<file path="src/rtl/silu_backward.sv">
// Backward SiLU: dx = g * (s + x*s') using the piecewise-quadratic sigmoid model.
// Four registered stages that advance together whenever the output is free or being taken.
module silu_backward #(
    parameter int IL = 4,
    parameter int FL = 16
) (
    input  logic             clk,
    input  logic             reset,
    input  logic             in_valid,
    output logic             in_ready,
    input  logic [IL+FL-1:0] x,
    input  logic [IL+FL-1:0] g,
    output logic             out_valid,
    input  logic             out_ready,
    output logic [IL+FL-1:0] dx
);
    localparam int W  = IL + FL;
    localparam int WI = W + 2;
    localparam int WP = 2 * WI;

    localparam logic signed [WI-1:0] ZERO_C = {WI{1'b0}};
    localparam logic signed [WI-1:0] ONE_C  = {{(WI-FL-1){1'b0}}, 1'b1, {FL{1'b0}}};
    localparam logic signed [WI-1:0] FOUR_C = {{(WI-FL-3){1'b0}}, 3'b100, {FL{1'b0}}};
    localparam logic signed [WP-1:0] MAX_C  = {{(WP-W+1){1'b0}}, {(W-1){1'b1}}};
    localparam logic signed [WP-1:0] MIN_C  = {{(WP-W+1){1'b1}}, {(W-1){1'b0}}};

    function automatic logic [W-1:0] sat_w(input logic signed [WP-1:0] v);
        logic [W-1:0] r;
        if (v > MAX_C) begin
            r = MAX_C[W-1:0];
        end else if (v < MIN_C) begin
            r = MIN_C[W-1:0];
        end else begin
            r = v[W-1:0];
        end
        return r;
    endfunction

    logic                 en_s;
    logic signed [WI-1:0] x_ext_s, a_s, t_raw_s, t_s;
    logic signed [WI-1:0] t2_s, sp_s, s_s, xs_s, d_s;
    logic signed [WP-1:0] gd_s;
    logic [W-1:0]         dx_s;

    logic                 v1_r, v2_r, v3_r, out_valid_r;
    logic signed [WI-1:0] x1_r, t1_r, x2_r, t2_r, sp2_r, s3_r, xs3_r;
    logic signed [W-1:0]  g1_r, g2_r, g3_r;
    logic                 neg1_r, neg2_r;
    logic [W-1:0]         dx_r;

    assign en_s      = !out_valid_r || out_ready;
    assign in_ready  = en_s;
    assign out_valid = out_valid_r;
    assign dx        = dx_r;

    // Stage-1 math: |x| and the clamped linear ramp t.
    always_comb begin
        x_ext_s = WI'($signed(x));
        if (x[W-1]) begin
            a_s = -x_ext_s;
        end else begin
            a_s = x_ext_s;
        end
        t_raw_s = ONE_C - (a_s >>> 2);
        // Most-negative x widens to +8.0 here, so it lands in the clamp like any |x| >= 4.
        if (t_raw_s[WI-1] || (a_s >= FOUR_C)) begin
            t_s = ZERO_C;
        end else begin
            t_s = t_raw_s;
        end
    end

    // Stages 2-4 math: t squared, slope, sigmoid, derivative and saturated product.
    always_comb begin
        t2_s = WI'((WP'(t1_r) * WP'(t1_r)) >>> FL);
        sp_s = t1_r >>> 2;
        if (neg2_r) begin
            s_s = t2_r >>> 1;
        end else begin
            s_s = ONE_C - (t2_r >>> 1);
        end
        xs_s = WI'((WP'(x2_r) * WP'(sp2_r)) >>> FL);
        d_s  = s3_r + xs3_r;
        gd_s = (WP'(g3_r) * WP'(d_s)) >>> FL;
        dx_s = sat_w(gd_s);
    end

    // Pipeline registers: everything shifts on en_s and freezes otherwise.
    always_ff @(posedge clk or negedge reset) begin
        if (!reset) begin
            v1_r        <= 1'b0;
            v2_r        <= 1'b0;
            v3_r        <= 1'b0;
            out_valid_r <= 1'b0;
            x1_r        <= ZERO_C;
            t1_r        <= ZERO_C;
            g1_r        <= {W{1'b0}};
            neg1_r      <= 1'b0;
            x2_r        <= ZERO_C;
            t2_r        <= ZERO_C;
            sp2_r       <= ZERO_C;
            g2_r        <= {W{1'b0}};
            neg2_r      <= 1'b0;
            s3_r        <= ZERO_C;
            xs3_r       <= ZERO_C;
            g3_r        <= {W{1'b0}};
            dx_r        <= {W{1'b0}};
        end else if (en_s) begin
            v1_r        <= in_valid;
            x1_r        <= x_ext_s;
            t1_r        <= t_s;
            g1_r        <= $signed(g);
            neg1_r      <= x[W-1];
            v2_r        <= v1_r;
            x2_r        <= x1_r;
            t2_r        <= t2_s;
            sp2_r       <= sp_s;
            g2_r        <= g1_r;
            neg2_r      <= neg1_r;
            v3_r        <= v2_r;
            s3_r        <= s_s;
            xs3_r       <= xs_s;
            g3_r        <= g2_r;
            out_valid_r <= v3_r;
            dx_r        <= dx_s;
        end
    end

endmodule

</file>
<file path="config.mk">
export PLATFORM = asap7
export DESIGN_NAME = silu_backward
export DESIGN_NICKNAME = d
export VERILOG_FILES = /design/src/rtl/silu_backward.sv
export SDC_FILE = /design/constraint.sdc
export NUM_CORES = 2
export LEC_CHECK = 0
export ABC_AREA = 1
export BUFFER_PORTS_ARGS = -buffer_cell BUFx4_ASAP7_75t_R
export CAP_MARGIN = 20
export CELL_PAD_IN_SITES_DETAIL_PLACEMENT = 0
export CELL_PAD_IN_SITES_GLOBAL_PLACEMENT = 2
export CORE_UTILIZATION = 45
export CORNER = TC
export DETAILED_ROUTE_END_ITERATION = 12
export GPL_TIMING_DRIVEN = 0
export PLACE_DENSITY = 0.93
export REMOVE_ABC_BUFFERS = 1
export SYNTH_ARGS = -nofsm -noshare
export SYNTH_HDL_FRONTEND = slang
export SYNTH_SLANG_ARGS = --single-unit
</file>
<file path="constraint.sdc">
# times in ps, capacitances in fF
create_clock -name clk -period 2520 [get_ports clk]
set_input_delay 378 -clock clk [delete_from_list [all_inputs] [get_ports clk]]
set_output_delay 378 -clock clk [all_outputs]
set_load 10 [all_outputs]
</file>
# Word-level counts from Yosys, hierarchy flattened
# Index checks and enable logic that the tools add are counted.
# totals
register_bits,234
inputBits,44
out_inout_bits,22
word_cells,35
# op_classes
add_sub_neg,4
mul,3
order_cmp,3
mux,5
n_reduce_logical,3
# ops
operator,count
$mux 22,3
$mul 20x22->42,1
$mux 20,2
$mul 20x20->38,1
$mul 22x22->38,1
$gt 26x20->1 const B,1
$lt 26x20->1 const B,1
$add 22x22->22,1
$ge 22x20->1 const B,1
$neg 20->22,1
$sub 18x21->22 const A,1
$sub 18x20->21 const A,1
$logic_or 1x1->1,2
$logic_not 1->1,1

# Longest topological paths before layout
# depth
word_depth,5
depth_mapped,43
ltp_nobuf,40

# Worst setup path before layout
# OpenSTA, ideal clock, no wires.
# synth_timing
path_type,register to register
from,register xs3_r[0]
to,"register dx_r[10], in the netlist dx[10]"
setup_time_ps,21.9
arrival_ps,1323.7
t_required_ps,2498.1
path_slack_ps,1174.3
stages_incl_launch_ff,35
n_path_buf,4
cell_sequence,DFFASRHQNx1 NOR2x2 AO21x1 AO21x2 AO21x2 NAND3x2 AOI21x1 OR3x2 NAND2x2 BUFx2 BUFx2 AND2x2 INVx1 NOR2x1 AO21x1 INVx1 FAx1 FAx1 FAx1 FAx1 FAx1 FAx1 XOR2x2 AND2x2 AND3x1 AO221x1 AOI21x1 XOR2x2 NOR2x1 NAND2x1 OAI21x1 BUFx6f BUFx6f NAND2x1 AOI21x1
# synth_via
elab_chain_cells,5
word_cells_on_any_way,6
# synth_rtl
element,line_no,text
start: declaration,46,"logic signed [WI-1:0] x1_r, t1_r, x2_r, t2_r, sp2_r, s3_r, xs3_r;"
start signal: assignment,122,xs3_r <= xs_s;
$add 22x22->22 (*),83,d_s = s3_r + xs3_r;
$mul 20x22->42 (*),84,gd_s = (WP'(g3_r) * WP'(d_s)) >>> FL;
$lt 26x20->1,31,end else if (v < MIN_C) begin
$mux 20,31,
$mux 20 (*),29,if (v > MAX_C) begin
end signal: assignment,107,dx_r <= {W{1'b0}};
end signal: assignment,125,dx_r <= dx_s;
end: declaration,49,logic [W-1:0] dx_r;
# Every way passes the cells marked *; elsewhere a longest branch is shown, timed or not.
# A chain may end at the register's enable or synchronous reset.

# Final worst setup path
# layout_timing
from,register s3_r[9]
to,"register dx_r[5], in the netlist dx[5]"
# layout_via
elab_chain_cells,5
word_cells_on_any_way,6
# layout_rtl
element,line_no,text
start: declaration,46,
start signal: assignment,121,s3_r <= s_s;
$add 22x22->22 (*),83,
$mul 20x22->42 (*),84,
$lt 26x20->1,31,
$mux 20,31,
$mux 20 (*),29,
# Marks and branches as above.

==> results.txt <==
Status -> finished, final reports clean
Fmax -> 669.8 MHz
Clock Path Buffers -> 3
Die area -> 1757 um2
Final worst path period share -> 59.24%
Vias in the first global route -> 45,790
Clock buffer count from CTS -> 17
Global-route wire length before repair -> 22,750 um
Share of layout cells above drive strength 1 -> 19.48%
Endpoints failing hold -> 0
Syn avg cell area -> 0.1113 um2
Top Ports -> 66
FP Rows -> 147
Startpoint Class -> flip-flop
Die Wd -> 41.92 um
Clock root buffer -> BUFx8
Netlist cell types -> 44
WL M4 -> 947 um
Register area share after synthesis -> 11.68%
Crit path DAT -> 1555 ps
CTS clk-pin slew, worst paths -> 18 ps
WL/cell -> 1.905 um
Vias -> 45,230
CP Launch Point -> s3_r[9]
Critical path type -> reg2reg
Via density -> 6.396
RR Startpoint -> s3_r[9]
H-Tree Level Count -> 1
Largest net degree at the start of global routing -> 83
Max Slew Vio Count -> 0
Max Cap Viol -> 0
Ant diodes -> 0
CP Max Fanout -> 25
Relative max-transition margin -> 2.400%
Min-delay worst type -> reg2reg
Post-cts sizing count -> 0
Setup violators final -> 0
Total gr overflow -> 0
Place WS -> 1012 ps
Core ar. -> 1582 um2
Syn. warnings -> 1
Wire length on M2 -> 4941 um
Largest stage delay, worst path -> 165 ps
Detailed Route Iter0 Violations -> 1,131
Hold buffer count at CTS -> 0
DRT Pass-1 Iters -> 4
Starting density of the core -> 45.34%
Area grow syn2layout -> 4.131%
Post-DP HPWL -> 11,600 um
Clk sinks -> 221
Placer Congestion -> 0.5861
WP data required -> 2583 ps
Final WS setup -> 1027 ps
RSZ-0062 raised after global routing -> no
Critical-path top delay cell -> FAx1
Port bufs -> 65
Drt drc -> 0
Worst-margin pin slew -> 312.3 ps
Post-Syn Area -> 717.1 um2
DR top layer -> M7
Final net count -> 7,752
TritonCTS clock tree -> built
Tmin final -> 1493 ps
Layout Skew -> 10.43 ps
Total Routing Usage GR -> 9.698%
Post-CTS Setup Bufs -> 0
Gate Count Post-Synth -> 6,442
Register bit total from synthesis -> 221
Critical Path Most Common Cell -> FAx1
Total detailed-routing wirelength -> 13,470 um
Die height -> 41.92 um
Crit end category -> flip-flop
Ys flop type -> DFFASRHQNx1
Worst-Skew Late Latency -> 92 ps
HP Start -> dx[19]
Post-route ant nets -> 0
M3 wire length -> 7318 um
Async set-or-reset flop fraction in the synthesized netlist -> 100.0%
-- Yosys cell counts, drive strengths merged, types with 3 or more instances --
master     instances  area (um2)
AO22              15       1.968
OAI22              7       1.021
NAND3             16       2.697
AO21             363       31.78
OAI21            128       14.93
NOR2             794       69.58
INV             1869       81.93
XNOR2             89       14.27
AO221              7       1.021
OR3               22       1.939
OA211              4      0.4666
BUF              249       18.56
AOI211             4      0.6998
OR2               14       1.225
OR4                4      0.4082
DFFASRHQN        221       83.78
AND3              48       4.199
AOI21            132       15.40
AND4               4      0.4082
AND2             538       47.12
MAJ               16       2.100
AOI22             10       1.458
NAND2            304       26.83
XOR2             467       74.94
OA21              40       4.082
AO32              55       6.415
FA              1013       206.8
AND5               3      0.3499
-- final timing paths --
path	endpoint	depth (start not counted)	slack (ps)
min in group asynchronous	dx[19]	1	276
worst min-delay path	dx[19]	1	56
max in group asynchronous	x1_r[5]	3	2008
worst min register to register	dx[19]	1	56
worst max-delay path	dx[5]	32	1027
worst max register to register	dx[5]	32	1027
-- state kept, by name, summed over array words and instances, names as in the netlist --
name	flops
x1_r	20
v2_r	1
v3_r	1
xs3_r	22
out_valid	1
dx	20
g2_r	20
s3_r	22
v1_r	1
sp2_r	15
g1_r	20
g3_r	20
t2_r	21
x2_r	20
t1_r	17
-- critical path: cells and delay by family (launching register included) --
kind,cells,cell delay [ps]
buffers and inverters,5,132
flip-flops,1,81
AO/OA/AOI/OAI,8,277
XOR/XNOR,3,124
adder cells (fa/ha/maj),5,515
AND/OR/NAND/NOR,11,311
-- metrics by stage --
stage / instance area (um2) / std cells / hold WS (ps) / setup TNS, ps / utilization, %
2_1_floorplan: 715.8 / 6587 / 55.13 / 0 / -
3_3_place_gp: 733.1 / 7020 / 56.98 / -71792 / 46.35
3_5_place_dp: 739.4 / 7044 / 57.38 / 0 / 46.75
4_1_cts: 746.7 / 7072 / 56.97 / 0 / 47.21
5_1_grt: 746.7 / 7072 / 59.32 / 0 / 47.21
6_report: 746.7 / 7072 / 56.47 / 0 / 47.21
-- cell type report --
type | count | area, um2
flip-flops and latches | 221 | 83.78
clock buffers | 18 | 5.190
clock inverters | 10 | 2.129
fillers | 8735 | 835.0
tie cells | 396 | 17.32
well taps | 368 | 10.73
multi-input cells | 4101 | 532.8
repair buffers | 89 | 12.83
inverters | 1869 | 82.00
-- per-layer routing --
metal,vias up,track usage [%]
M3,1908,21.75
M2,26810,22.75
M5,2,1.135
M6,2,0
M1,16380,-
M7,-,0.03771
M4,135,1.123
-- logic make-up after synthesis --
| family | synth area share (%) |
|---|---|
| xor+xnor | 12.44 |
| buf+inv | 14.01 |
| flops | 11.68 |
| fa+ha+maj | 29.13 |
| compound gates | 11.10 |
| other cells | 0.01220 |
| simple gates | 21.62 |
-- cells in the final DEF (no fill, tap or decap), drive strengths merged, types with 40 or more instances in the layout --
| cell | count |
|---|---|
| OAI21 | 128 |
| XNOR2 | 89 |
| DFFASRHQN | 221 |
| NOR2 | 794 |
| FA | 1013 |
| INV | 1875 |
| OA21 | 40 |
| AND2 | 538 |
| NAND2 | 304 |
| BUF | 107 |
| TIELO | 107 |
| TIEHI | 289 |
| AO32 | 55 |
| XOR2 | 467 |
| AOI21 | 132 |
| AND3 | 48 |
| AO21 | 363 |
Power is not shown: default switching activity piles up to over one toggle a cycle in this logic, so the estimate is an artifact.
